**src/rtl/mem_stage_lsu_pkg.sv**
```systemverilog
// Shared RISC-V LSU definitions: load/store size codes, controller state encoding and
// byte-lane helpers used by the MEM-stage load/store unit.
package riscv_pkg;

    localparam logic [2:0] LOAD_LW  = 3'b000;
    localparam logic [2:0] LOAD_LH  = 3'b001;
    localparam logic [2:0] LOAD_LB  = 3'b010;
    localparam logic [2:0] LOAD_LHU = 3'b011;
    localparam logic [2:0] LOAD_LBU = 3'b100;

    localparam logic [1:0] STORE_SW = 2'b00;
    localparam logic [1:0] STORE_SH = 2'b01;
    localparam logic [1:0] STORE_SB = 2'b10;

    typedef enum logic [1:0] {IDLE, REQ, WAIT, DONE} lsu_state_t;

    // Undefined store codes fall back to a full-word write.
    function automatic logic [3:0] storeByteEn(input logic [1:0] storeSrc, input logic [1:0] offset);
        case (storeSrc)
            STORE_SH: return 4'b0011 << {offset[1], 1'b0};
            STORE_SB: return 4'b0001 << offset;
            default:  return 4'b1111;
        endcase
    endfunction

    function automatic logic isMisaligned(input logic isLoad, input logic [2:0] loadSrc,
                                          input logic [1:0] storeSrc, input logic [1:0] offset);
        if (isLoad) begin
            case (loadSrc)
                LOAD_LH, LOAD_LHU: return offset[0];
                LOAD_LB, LOAD_LBU: return 1'b0;
                default:           return offset != 2'b00;
            endcase
        end
        case (storeSrc)
            STORE_SH: return offset[0];
            STORE_SB: return 1'b0;
            default:  return offset != 2'b00;
        endcase
    endfunction

endpackage

```
**src/rtl/mem_stage_lsu_if.sv**
```systemverilog
// Data-memory req/gnt/rvalid bus between the MEM-stage LSU (master) and data memory (slave).
interface mem_stage_lsu_if #(parameter int unsigned XLEN = 32);

    logic            dmem_req;
    logic            dmem_we;
    logic [XLEN-1:0] dmem_addr;
    logic [3:0]      dmem_be;
    logic [XLEN-1:0] dmem_wdata;
    logic            dmem_gnt;
    logic            dmem_rvalid;
    logic [XLEN-1:0] dmem_rdata;

    modport master (
        output dmem_req, dmem_we, dmem_addr, dmem_be, dmem_wdata,
        input  dmem_gnt, dmem_rvalid, dmem_rdata
    );

    modport slave (
        input  dmem_req, dmem_we, dmem_addr, dmem_be, dmem_wdata,
        output dmem_gnt, dmem_rvalid, dmem_rdata
    );

endinterface

```
**src/rtl/mem_stage_lsu_load_align.sv**
```systemverilog
// Combinational load alignment: shifts the addressed lane down and sign/zero-extends it.
module lsu_load_align
    import riscv_pkg::*;
#(
    parameter int unsigned XLEN = 32
) (
    input  logic [XLEN-1:0] rdata,
    input  logic [1:0]      offset,
    input  logic [2:0]      loadSrc,
    output logic [XLEN-1:0] result
);

    logic [XLEN-1:0] lane;

    always_comb begin
        lane = rdata >> {offset, 3'b000};
        case (loadSrc)
            LOAD_LB:  result = {{(XLEN-8){lane[7]}}, lane[7:0]};
            LOAD_LBU: result = {{(XLEN-8){1'b0}}, lane[7:0]};
            LOAD_LH:  result = {{(XLEN-16){lane[15]}}, lane[15:0]};
            LOAD_LHU: result = {{(XLEN-16){1'b0}}, lane[15:0]};
            default:  result = lane;
        endcase
    end

endmodule

```
**src/rtl/mem_stage_lsu.sv**
```systemverilog
// MEM-stage load/store unit: byte-enabled req/gnt/rvalid transactions with timeout.
// Optional MISALIGN_TRAP_EN: misaligned LH/LHU/SH/LW/SW trap with bus_err instead of issuing.
module mem_stage_lsu
    import riscv_pkg::*;
#(
    parameter int unsigned XLEN        = 32,
    parameter int unsigned TIMEOUT_CYC = 255
) (
    input  logic             clk,
    input  logic             rst,
    input  logic             load,
    input  logic             store,
    input  logic [2:0]       load_src,
    input  logic [1:0]       store_src,
    input  logic [XLEN-1:0]  addr,
    input  logic [XLEN-1:0]  wdata,
    output logic [XLEN-1:0]  rdata_out,
    output logic             done,
    output logic             stall,
    output logic             bus_err,
    mem_stage_lsu_if.master  bus
);

    localparam int unsigned    CW      = $clog2(TIMEOUT_CYC + 1);
    localparam logic [CW-1:0]  TO_LAST = CW'(TIMEOUT_CYC - 1);

    lsu_state_t       state;
    logic [CW-1:0]    toCnt;
    logic [1:0]       offset;
    logic [2:0]       sizeQ;
    logic [XLEN-1:0]  alignedData;
    logic             isStore;
    logic [XLEN-1:0]  storeData;
    logic             timeoutHit;

    lsu_load_align #(.XLEN(XLEN)) uAlign (
        .rdata   (bus.dmem_rdata),
        .offset  (offset),
        .loadSrc (sizeQ),
        .result  (alignedData)
    );

    assign isStore    = store & ~load;
    assign timeoutHit = (toCnt == TO_LAST);
    assign stall      = ((state == IDLE) && (load || store)) || (state == REQ) || (state == WAIT);

    always_comb begin
        case (store_src)
            STORE_SH: storeData = {(XLEN/16){wdata[15:0]}};
            STORE_SB: storeData = {(XLEN/8){wdata[7:0]}};
            default:  storeData = wdata;
        endcase
    end

    always_ff @(posedge clk or posedge rst) begin
        if (rst) begin
            state          <= IDLE;
            toCnt          <= '0;
            offset         <= '0;
            sizeQ          <= '0;
            rdata_out      <= '0;
            done           <= 1'b0;
            bus_err        <= 1'b0;
            bus.dmem_req   <= 1'b0;
            bus.dmem_we    <= 1'b0;
            bus.dmem_addr  <= '0;
            bus.dmem_be    <= '0;
            bus.dmem_wdata <= '0;
        end else begin
            done    <= 1'b0;
            bus_err <= 1'b0;
            case (state)
                IDLE: begin
                    if (load || store) begin
                        offset         <= addr[1:0];
                        sizeQ          <= load_src;
                        toCnt          <= '0;
                        bus.dmem_we    <= isStore;
                        bus.dmem_addr  <= {addr[XLEN-1:2], 2'b00};
                        bus.dmem_be    <= isStore ? storeByteEn(store_src, addr[1:0]) : 4'b1111;
                        bus.dmem_wdata <= storeData;
`ifdef MISALIGN_TRAP_EN
                        if (isMisaligned(load, load_src, store_src, addr[1:0])) begin
                            rdata_out <= '0;
                            bus_err   <= 1'b1;
                            done      <= 1'b1;
                            state     <= DONE;
                        end else begin
                            bus.dmem_req <= 1'b1;
                            state        <= REQ;
                        end
`else
                        bus.dmem_req <= 1'b1;
                        state        <= REQ;
`endif
                    end
                end
                REQ: begin
                    if (bus.dmem_gnt) begin
                        bus.dmem_req <= 1'b0;
                        toCnt        <= '0;
                        if (bus.dmem_we) begin
                            done  <= 1'b1;
                            state <= DONE;
                        end else if (bus.dmem_rvalid) begin
                            rdata_out <= alignedData;
                            done      <= 1'b1;
                            state     <= DONE;
                        end else begin
                            state <= WAIT;
                        end
                    end else if (timeoutHit) begin
                        bus.dmem_req <= 1'b0;
                        rdata_out    <= '0;
                        bus_err      <= 1'b1;
                        done         <= 1'b1;
                        state        <= DONE;
                    end else begin
                        toCnt <= toCnt + 1'b1;
                    end
                end
                WAIT: begin
                    if (bus.dmem_rvalid) begin
                        rdata_out <= alignedData;
                        done      <= 1'b1;
                        state     <= DONE;
                    end else if (timeoutHit) begin
                        rdata_out <= '0;
                        bus_err   <= 1'b1;
                        done      <= 1'b1;
                        state     <= DONE;
                    end else begin
                        toCnt <= toCnt + 1'b1;
                    end
                end
                default: state <= IDLE;
            endcase
        end
    end

endmodule

```
**src/flat_wrapper.sv**
```systemverilog
// flat-port wrapper written by rule: the top's interface ports become plain ports
module mem_stage_lsu_flat import riscv_pkg::*;
#(
    parameter int unsigned XLEN        = 32,
    parameter int unsigned TIMEOUT_CYC = 255
)
  (clk, rst, load, store, load_src, store_src, addr, wdata, rdata_out, done, stall, bus_err, bus_dmem_req, bus_dmem_we, bus_dmem_addr, bus_dmem_be, bus_dmem_wdata, bus_dmem_gnt, bus_dmem_rvalid, bus_dmem_rdata);
  mem_stage_lsu_if #(.XLEN(XLEN)) bus_i ();
  input  logic clk;
  input  logic rst;
  input  logic load;
  input  logic store;
  input  logic [2:0] load_src;
  input  logic [1:0] store_src;
  input  logic [XLEN-1:0] addr;
  input  logic [XLEN-1:0] wdata;
  output logic [XLEN-1:0] rdata_out;
  output logic done;
  output logic stall;
  output logic bus_err;
  output wire logic [$bits(bus_i.dmem_req)-1:0] bus_dmem_req;
  output wire logic [$bits(bus_i.dmem_we)-1:0] bus_dmem_we;
  output wire logic [$bits(bus_i.dmem_addr)-1:0] bus_dmem_addr;
  output wire logic [$bits(bus_i.dmem_be)-1:0] bus_dmem_be;
  output wire logic [$bits(bus_i.dmem_wdata)-1:0] bus_dmem_wdata;
  input wire logic [$bits(bus_i.dmem_gnt)-1:0] bus_dmem_gnt;
  input wire logic [$bits(bus_i.dmem_rvalid)-1:0] bus_dmem_rvalid;
  input wire logic [$bits(bus_i.dmem_rdata)-1:0] bus_dmem_rdata;
  assign bus_dmem_req = bus_i.dmem_req;
  assign bus_dmem_we = bus_i.dmem_we;
  assign bus_dmem_addr = bus_i.dmem_addr;
  assign bus_dmem_be = bus_i.dmem_be;
  assign bus_dmem_wdata = bus_i.dmem_wdata;
  assign bus_i.dmem_gnt = bus_dmem_gnt;
  assign bus_i.dmem_rvalid = bus_dmem_rvalid;
  assign bus_i.dmem_rdata = bus_dmem_rdata;
  mem_stage_lsu #(.XLEN(XLEN), .TIMEOUT_CYC(TIMEOUT_CYC)) u_core (.clk(clk), .rst(rst), .load(load), .store(store), .load_src(load_src), .store_src(store_src), .addr(addr), .wdata(wdata), .rdata_out(rdata_out), .done(done), .stall(stall), .bus_err(bus_err), .bus(bus_i));
endmodule
```
**config.mk**
```make
export PLATFORM = asap7
export DESIGN_NAME = mem_stage_lsu_flat
export DESIGN_NICKNAME = d
export VERILOG_FILES = /design/src/rtl/mem_stage_lsu_pkg.sv /design/src/rtl/mem_stage_lsu_if.sv /design/src/rtl/mem_stage_lsu_load_align.sv /design/src/rtl/mem_stage_lsu.sv /design/src/flat_wrapper.sv
export SDC_FILE = /design/constraint.sdc
export NUM_CORES = 1
export LEC_CHECK = 0
export BUFFER_PORTS_ARGS = -buffer_cell BUFx2_ASAP7_75t_R
export CAP_MARGIN = 20
export CORE_UTILIZATION = 40
export CORNER = TC
export DETAILED_ROUTE_END_ITERATION = 7
export REMOVE_ABC_BUFFERS = 1
export SLEW_MARGIN = 20
export SYNTH_ARGS = -nofsm -noshare
export SYNTH_HDL_FRONTEND = slang
export SYNTH_SLANG_ARGS = --single-unit
export TNS_END_PERCENT = 100
```
**constraint.sdc**
```tcl
# times in ps, capacitances in fF
create_clock -name clk -period 960 [get_ports clk]
set_input_delay 96 -clock clk [delete_from_list [all_inputs] [get_ports clk]]
set_output_delay 96 -clock clk [all_outputs]
set_load 1 [all_outputs]
```
==> results of run 1 <==
path summary, 6_finish.rpt:
check                                                 from  slack [ps]                                   end  cells after the start
max reg2reg                   u_core.offset[0]$_DFFE_PP0P_         510      u_core.rdata_out[28]$_DFFE_PP0P_                      6
max                           u_core.offset[0]$_DFFE_PP0P_         510      u_core.rdata_out[28]$_DFFE_PP0P_                      6
max in group asynchronous                              rst         747      u_core.rdata_out[23]$_DFFE_PP0P_                      3
min reg2reg                u_core.bus.dmem_req$_DFFE_PP0P_          57       u_core.bus.dmem_req$_DFFE_PP0P_                      1
min                                                addr[0]          41     u_core.bus.dmem_be[3]$_DFFE_PP0P_                      3
min in group asynchronous                              rst          44  u_core.bus.dmem_addr[23]$_DFFE_PP0P_                      2
logic make-up (layout without fill, tap and decap cells):
logic type      after synthesis  count (layout)  share of synthesized area
simple gates                193             193                      0.178
compound gates              236             236                      0.259
other cells                   2             119                   0.000907
flops                       117             117                      0.460
xor+xnor                      5               5                    0.00831
buf+inv                     176             381                     0.0943
where the power goes:
group | internal (mW) | total (mW) | leakage [nW] | switching (mW)
combinational | 0.223 | 0.410 | 60.5 | 0.188
sequential | 0.238 | 0.279 | 21.0 | 0.0415
clock | 0.0916 | 0.161 | 7.25 | 0.0692
sequential cells by signal, summed over array words and instances (netlist names), 2 cells and up:
name / count
u_core.bus.dmem_addr: 30
u_core.sizeQ: 3
u_core.state: 2
u_core.toCnt: 8
u_core.bus.dmem_be: 4
u_core.bus.dmem_wdata: 32
u_core.offset: 2
u_core.rdata_out: 32
area by class of cell:
type,count,area [sq um],share of cell area
clock buffer,20,3.95,0.0321
clock inverter,12,1.34,0.0109
inverter,136,5.99,0.0487
multi-input combinational,434,42.9,0.349
sequential,117,44.4,0.360
tap,114,3.32,0.0270
tie,119,5.21,0.0423
timing repair buffer,213,16.1,0.130
cells in the final DEF, fill, tap and decap left out, types with 6 or more instances in the layout:
master and n:
OA211x2 39, AND2x2 54, OR4x1 10, INVx1 134, TIEHIx1 117, AND3x1 20, DFFASRHQNx1 117, AO21x1 89
AO22x1 15, BUFx10 18, NAND2x1 21, OR3x1 12, AO222x2 8, AOI21x1 19, OA21x2 52, INVx5 6
NOR2x1 18, BUFx2 209, OR2x2 55, OAI21x1 7
worst max-delay path, stage by stage (launching register included):
cell and delay (ps):
DFFASRHQNx1 131, INVx2 77, AO21x2 53, AOI22x1 22, AOI21x1 45, AND2x2 58, OR4x1 42
per-stage QoR:
step                      cells  total power, mW
after global routing       1165            0.885
after global placement     1131            0.688
after floorplan             806            0.577
after detailed placement   1131            0.690
after CTS                  1163            0.851
final                      1165            0.850
routing by layer:
metal | vias up | part of all wire
M1 | 2897 | -
M7 | - | 0
M2 | 4212 | 0.38
M3 | 470 | 0.43
M4 | 107 | 0.14
M5 | 0 | 0.047
M6 | 0 | 0
==> flow_metrics.py, run 1 <==
metrics = {
    "status": {
        "outcome": "finished, final reports clean",
    },
    "logic_synthesis": {
        "synth_common_cells": "135 x INVx1, 117 x DFFASRHQNx1, 89 x AO21x1",
        "synth_area_leaders": "DFFASRHQNx1 46%, AO21x1 8.1%, INVx1 6.1%",
        "yosysWarnings": 1,
        "synth_flop_cell": "DFFASRHQNx1",
        "synth_top_area_share": 0.460,
        "ys_ff_latch": 117,
        "synth.avg_cell_area_sq_um": 0.132,
        "ys_types": 30,
        "synth_area_sq_um": 96.5,
        "yosysMostFrequentCell": "INVx1",
        "yosysSeqAreaShare": 0.460,
        "async_flop_share": 1.00,
        "synth_cells": 729,
        "yosysTopAreaCell": "DFFASRHQNx1",
    },
    "worst_setup_path": {
        "worstPathArrival_ps": 524,
        "crit_type": "reg -> reg",
        "cp-end-kind": "register",
        "crit_path_max_fanout": 28,
        "worst_ep_required_time_ps": 1034,
        "start_kind": "register",
    },
    "sta": {
        "max_freq_ghz": 2.22,
        "rsz0062_at_grt": "false",
        "setup_slack_ps": 510,
        "period_share": 0.468,
        "setup_viol": 0,
        "worst_pin_slew_ps": 246,
        "fin_tns_setup_ps": 0,
        "holdWs_ps": 41.3,
        "skew_ps": 4.79,
        "hold_viol_final": 0,
        "final_max_slew_viol_count": 0,
        "max_slew_margin": 0.230,
        "period_minus_slack_ps": 450,
    },
    "drt": {
        "wl_m2_um": 884,
        "vias": 7686,
        "viasPerCell": 6.60,
        "m3WireLength_um": 1020,
        "drc": 0,
        "wl_per_cell_um": 2.01,
        "dr.pass1.iters": 4,
        "drt_iter0_drc": 157,
        "antenna_left": 0,
        "wl_m4_um": 328,
        "drt_wl_total_um": 2340,
    },
    "finish": {
        "area_growth_pct": 27.7,
        "final_nets": 1145,
        "utilization": 0.516,
        "antenna_cells": 0,
        "final_cell_area_sq_um": 123,
        "nFillCells": 1375,
        "drive_above_1_share": 0.440,
    },
    "worst_hold_path": {
        "min_path_type": "in -> reg",
    },
    "pwr": {
        "cellLeakagePower_nw": 88.8,
        "vdd_drop_max_mv": 1.79,
        "cellPowerDensity_nw_per_um2": 6900,
    },
    "die": {
        "initial_utilization": 0.404,
        "core_area_sq_um": 239,
        "dieArea_sq_um": 307,
        "chipHeight_um": 17.5,
        "num_io_pins": 212,
        "die_w_um": 17.5,
        "num_rows": 57,
    },
    "clock_network": {
        "clock_tree.root_cell": "BUFx4",
        "ctsHoldBuffers": 0,
        "clock_latency_ps": 83,
        "htreeDepth": 4,
        "cts_sinks": 117,
        "clk_pin_slew_worst_paths_ps": 15,
        "clock_path_buffers": 2,
        "post-cts-setup-buffer-count": 0,
        "tritoncts": "built",
        "cts_buffers": 17,
        "cts_resized": 0,
    },
    "place": {
        "port_buffers": 209,
        "dp_slack_ps": 517,
        "dp_hpwl_um": 1690,
        "gp_congestion": 0.555,
        "place_area_sq_um": 117,
    },
    "global_routing": {
        "grt_pass1_vias": 6941,
        "m3_usage": 0.166,
        "m2_usage": 0.204,
        "gr-max-usage-layer": "M2",
        "use_m4": 0.0575,
        "grt_overflow": 0,
        "grt_pass1_wl_um": 3560,
        "grt_max_degree": 72,
        "grtUsageTotal": 0.0919,
    },
    "flow_run": {
        "cap_violations": 0,
    },
}
Note: power is estimated with default switching activity, not from simulation.
==> inputs of run 2 (changes only) <==
- clock period: 960 -> 460 ps (I/O delays scaled with it)
==> run 2 against run 1 <==
  * Die area is the same
  * Critical path depth grew 1
  * Cell count rose by 5.1%
  * Sequential power up 100%
  * Worst hold slack got worse by 37 ps
  * Combinational power up 110%
  * Highest routed layer unchanged
  * Fmax grew 23%
  * Wire length up 1.9%
==> flow_metrics.py, run 2 (same netlist as run 1, synthesis figures left out) <==
metrics = {
    "sta": {
        "rsz0062_at_grt": "false",
        "fin_tns_setup_ps": 0,
        "period_share": 0.793,
        "hold_viol_final": 0,
        "setup_viol": 0,
        "period_minus_slack_ps": 365,
        "final_max_slew_viol_count": 0,
        "max_freq_ghz": 2.74,
        "skew_ps": 5.25,
        "worst_pin_slew_ps": 202,
        "max_slew_margin": 0.368,
        "setup_slack_ps": 95.1,
    },
    "drt": {
        "m3WireLength_um": 1080,
        "wl_m2_um": 878,
        "top_layer": "M5",
        "dr.pass1.iters": 4,
        "drt_wl_total_um": 2380,
        "wl_m4_um": 329,
        "viasPerCell": 6.44,
        "drt_iter0_drc": 142,
        "drc": 0,
        "vias": 7879,
        "wl_per_cell_um": 1.95,
        "antenna_left": 0,
    },
    "worst_setup_path": {
        "path_cells": "BUFx3, INVx1, AND3x1, AOI22x1, AOI21x1, AND2x2, OR4x1",
        "start_kind": "register",
        "r2r-end": "u_core.rdata_out[25]$_DFFE_PP0P_",
        "reg2regPathDepth": 7,
        "crit_path_top_delay_cell": "AND2x2",
        "crit_type": "reg -> reg",
        "crit_path_max_fanout": 19,
        "worstPathArrival_ps": 429,
        "rrSetupSlack_ps": 95,
        "worst_ep_required_time_ps": 524,
        "r2r_start": "u_core.offset[1]$_DFFE_PP0P_",
        "cp-end-kind": "register",
        "cp_slowest_stage_delay_ps": 60,
    },
    "finish": {
        "antenna_cells": 0,
        "final_common_cell": "BUFx2",
        "area_growth_pct": 31.9,
        "final_nets": 1204,
        "nFillCells": 1360,
        "final_cell_area_sq_um": 127,
        "final_cell_mix": "265 x BUFx2, 134 x INVx1, 117 x DFFASRHQNx1, 117 x TIEHIx1, 89 x AO21x1",
        "largestRegisters": "u_core.bus.dmem_wdata x32, u_core.rdata_out x32, u_core.bus.dmem_addr x30",
        "drive_above_1_share": 0.469,
    },
    "pwr": {
        "cellPowerDensity_nw_per_um2": 14000,
        "vdd_drop_max_mv": 4.19,
        "cellLeakagePower_nw": 91.8,
    },
    "clock_network": {
        "cts_sinks": 117,
        "cts_resized": 0,
        "cts_buffers": 17,
        "post-cts-setup-buffer-count": 0,
        "clock_path_buffers": 2,
        "clock_tree.root_cell": "BUFx4",
        "clk_pin_slew_worst_paths_ps": 15,
        "clock_latency_ps": 83,
        "htreeDepth": 4,
        "tritoncts": "built",
    },
    "global_routing": {
        "grtUsageTotal": 0.0952,
        "grt_pass1_vias": 7364,
        "grt_overflow": 0,
        "grt_max_degree": 86,
        "grt_pass1_wl_um": 3700,
    },
    "place": {
        "place_area_sq_um": 118,
        "dp_hpwl_um": 1710,
        "port_buffers": 209,
        "dp_slack_ps": 101,
        "gp_congestion": 0.547,
    },
    "worst_hold_path": {
        "min_path_type": "in -> reg",
        "whs_endpoint": "u_core.toCnt[5]$_DFFE_PP0P_",
        "worstHoldStart": "bus_dmem_gnt",
        "hold_depth": 3,
    },
    "die": {
        "dieArea_sq_um": 307,
        "num_rows": 57,
        "core_area_sq_um": 239,
        "chipHeight_um": 17.5,
        "num_io_pins": 212,
        "die_w_um": 17.5,
        "initial_utilization": 0.404,
    },
    "flow_run": {
        "cap_violations": 0,
    },
    "status": {
        "outcome": "finished, final reports clean",
    },
}
==> run 2: changes by cell type in the layout (fill, tap and decap cells not counted) <==
cell | previous run | this run
INVx3 | 5 | 2
BUFx6f | 0 | 1
INVx6 | 1 | 5
BUFx2 | 209 | 265
BUFx16f | 2 | 0
BUFx10 | 18 | 16
BUFx3 | 2 | 6
INVx5 | 6 | 4
CKINVDCx5p33 | 1 | 2
INVx4 | 0 | 2
==> run 2: metal layers <==
metal  track usage  up-vias
M1               -     3015
M2           0.210     4267
M3           0.177      485
M4          0.0568      112
M5          0.0282        0
M6               0        0
M7               0        -
==> run 2: stage by stage <==
stage                      util  hold WS (ps)  instances  total power [mW]
final                     0.533          4.13       1224              1.77
after global routing      0.533         0.183       1224              1.85
after detailed placement  0.493          57.5       1136              1.44
after global placement    0.493          57.3       1136              1.44
after floorplan               -          49.4        806              1.20
after CTS                 0.531        0.0418       1216              1.78
==> run 2: worst max-delay path, delay by kind of cell, from the launching register on <==
kind | cells | cell delay [ps]
AOI/OAI and AO/OA | 2 | 73
DFF | 1 | 55
buffers and inverters | 2 | 84
and+or+nand+nor | 3 | 126
==> run 2: worst max path at each step <==
stage                                  from                                   end  slack (ps)  cells past startpoint
6_report       u_core.offset[1]$_DFFE_PP0P_      u_core.rdata_out[25]$_DFFE_PP0P_          95                      7
5_1_grt        u_core.offset[1]$_DFFE_PP0P_      u_core.rdata_out[25]$_DFFE_PP0P_          85                      7
4_1_cts        u_core.offset[1]$_DFFE_PP0P_      u_core.rdata_out[21]$_DFFE_PP0P_          96                      7
3_5_place_dp   u_core.offset[1]$_DFFE_PP0P_      u_core.rdata_out[25]$_DFFE_PP0P_         101                      7
3_3_place_gp   u_core.offset[1]$_DFFE_PP0P_      u_core.rdata_out[28]$_DFFE_PP0P_         106                      7
2_1_floorplan   u_core.state[1]$_DFFE_PP0P_  u_core.bus.dmem_addr[10]$_DFFE_PP0P_          44                      4
==> run 2: repair_timing <==
item | 4_1_cts | 5_1_grt
endpoints found under the setup margin | 0 | 0
hold buffers | 48 | 8
hold endpoints to repair | 79 | 8
==> run 2: area by class of cell <==
cell class / count / area (sq um) / share of cell area
flip-flops and latches: 117 / 44.4 / 0.349
well taps: 114 / 3.32 / 0.0261
repair buffers: 272 / 20.0 / 0.157
clock buffers: 18 / 3.54 / 0.0279
multi-input cells: 434 / 42.9 / 0.337
tie cells: 119 / 5.21 / 0.0409
inverters: 136 / 5.99 / 0.0471
clock inverters: 14 / 1.88 / 0.0148
==> run 2: report_power, final <==
group | internal [mW] | switching (mW) | leakage, nW | total [mW]
combinational | 0.462 | 0.411 | 63.7 | 0.873
sequential | 0.495 | 0.0737 | 21.0 | 0.569
clock | 0.178 | 0.154 | 7.11 | 0.332
total | 1.14 | 0.639 | 91.8 | 1.77
==> inputs of run 3 (changes only) <==
- PLACE_DENSITY: default -> 0.67
- clock period: 460 -> 295 ps (I/O delays scaled with it)
==> run 3 against run 2 <==
  * Largest cell class unchanged
  * Worst setup slack worse by 87 ps
  * Via count increased by 7.1%
  * Cell count grew 8.8%
  * Critical endpoint is now u_core.rdata_out[23]$_DFFE_PP0P_
==> flow_metrics.py, run 3 (same netlist as run 1, synthesis figures left out) <==
metrics = {
    "status": {
        "outcome": "finished, final reports clean",
    },
    "worst_setup_path": {
        "cp-end-kind": "register",
        "worstPathArrival_ps": 362,
        "cp_slowest_stage_delay_ps": 76,
        "path_cells": "AND2x2, AO21x1, AOI22x1, AOI21x1, BUFx2, OA211x2, OR3x1",
        "crit_path_top_delay_cell": "DFFASRHQNx1",
        "crit_type": "reg -> reg",
        "start_kind": "register",
        "worst_ep_required_time_ps": 370,
        "crit_path_max_fanout": 7,
    },
    "sta": {
        "max_slew_margin": 0.598,
        "final_max_slew_viol_count": 0,
        "period_share": 0.973,
        "period_minus_slack_ps": 287,
        "holdWs_ps": 3.93,
        "fin_tns_setup_ps": 0,
        "setup_viol": 0,
        "rsz0062_at_grt": "true",
        "skew_ps": 4.82,
        "worst_pin_slew_ps": 129,
        "max_freq_ghz": 3.48,
        "hold_viol_final": 0,
        "setup_slack_ps": 7.88,
    },
    "drt": {
        "dr.pass1.iters": 4,
        "vias": 8437,
        "antenna_left": 0,
        "wl_per_cell_um": 1.90,
        "drc": 0,
        "wl_m2_um": 910,
        "top_layer": "M5",
        "wl_m4_um": 352,
        "drt_iter0_drc": 155,
        "viasPerCell": 6.33,
        "drt_wl_total_um": 2540,
        "m3WireLength_um": 1190,
    },
    "finish": {
        "instances_no_fill": 1332,
        "antenna_cells": 0,
        "final_cell_mix": "348 x BUFx2, 134 x INVx1, 117 x DFFASRHQNx1, 117 x TIEHIx1, 89 x AO21x1",
        "area_growth_pct": 41.0,
        "utilization": 0.570,
        "nFillCells": 1331,
        "multi_input_area_sq_um": 42.9,
        "regArea_sq_um": 44.4,
        "drive_above_1_share": 0.516,
        "final_common_cell": "BUFx2",
        "largestRegisters": "u_core.bus.dmem_wdata x32, u_core.rdata_out x32, u_core.bus.dmem_addr x30",
        "final_cell_area_sq_um": 136,
        "final_nets": 1312,
    },
    "global_routing": {
        "grtUsageTotal": 0.0999,
        "grt_pass1_wl_um": 3920,
        "grt_overflow": 0,
        "grt_max_degree": 43,
        "grt_pass1_vias": 7931,
    },
    "place": {
        "placed_cells": 1155,
        "port_buffers": 209,
        "gp_congestion": 0.558,
        "dp_slack_ps": -5.99,
        "dp_hpwl_um": 1770,
        "place_area_sq_um": 120,
    },
    "clock_network": {
        "clk_pin_slew_worst_paths_ps": 16,
        "tritoncts": "built",
        "clock_latency_ps": 84,
        "clock_path_buffers": 2,
        "cts_buffers": 17,
        "cts_sinks": 117,
        "clock_tree.root_cell": "BUFx4",
        "htreeDepth": 4,
    },
    "worst_hold_path": {
        "min_path_type": "in -> reg",
    },
    "die": {
        "num_io_pins": 212,
        "core_area_sq_um": 239,
        "initial_utilization": 0.404,
        "dieArea_sq_um": 307,
        "num_rows": 57,
        "chipHeight_um": 17.5,
        "die_w_um": 17.5,
    },
    "pwr": {
        "cellPowerDensity_nw_per_um2": 21100,
        "cellLeakagePower_nw": 102,
        "vdd_drop_max_mv": 6.40,
        "power_mw": 2.87,
    },
    "flow_run": {
        "cap_violations": 0,
    },
}
==> run 3: cell types whose count changed in the layout (fill, tap and decap cells not counted), sizes merged <==
cell	change
INV	-1
CKINVDC	+1
BUF	+108
==> run 3: layout make-up <==
cell class,instances,area share
Timing Repair Buffer,380,0.211
Sequential cell,117,0.326
Clock inverter,14,0.0153
Multi-Input combinational cell,434,0.316
Tie cell,119,0.0383
Clock buffer,18,0.0253
Inverter,136,0.0441
Tap cell,114,0.0244
==> run 3: repair_timing <==
item	4_1_cts	5_1_grt
hold endpoints to repair	118	10
endpoints found under the setup margin	23	29
cloned	0	1
gates resized for setup	1	2
setup buffers	4	3
hold buffers	135	3
pin swaps	1	3
==> run 3: path summary, 6_finish.rpt <==
| path | from | endpoint | slack (ps) | cells after the start |
|---|---|---|---|---|
| max | u_core.offset[0]$_DFFE_PP0P_ | u_core.rdata_out[23]$_DFFE_PP0P_ | 8 | 7 |
| min | bus_dmem_rdata[29] | u_core.rdata_out[29]$_DFFE_PP0P_ | 4 | 3 |
| max reg2reg | u_core.offset[0]$_DFFE_PP0P_ | u_core.rdata_out[23]$_DFFE_PP0P_ | 8 | 7 |
| min reg2reg | u_core.bus.dmem_req$_DFFE_PP0P_ | u_core.bus.dmem_req$_DFFE_PP0P_ | 57 | 1 |
| max in group asynchronous | rst | u_core.toCnt[0]$_DFFE_PP0P_ | 159 | 6 |
| min in group asynchronous | rst | u_core.bus.dmem_addr[29]$_DFFE_PP0P_ | 17 | 5 |
==> run 3: critical path: cells and delay by family, from the launching register on <==
family                 cells  cell delay (ps)
AND/OR/NAND/NOR            2               61
buffers and inverters      1               35
flip-flops                 1               76
AO/OA/AOI/OAI              4              104
==> run 3: metal layers <==
layer / vias to the layer above / global-route usage
M5: 0 / 0.0266
M3: 544 / 0.193
M2: 4566 / 0.219
M6: 0 / 0
M4: 96 / 0.0545
M1: 3231 / -
M7: - / 0
==> run 3: power breakdown <==
part | leakage, nW | switching, mW | total (mW) | internal (mW)
Clock | 6.93 | 0.240 | 0.510 | 0.269
Sequential | 21.0 | 0.113 | 0.886 | 0.772
Combinational | 74.4 | 0.673 | 1.47 | 0.800
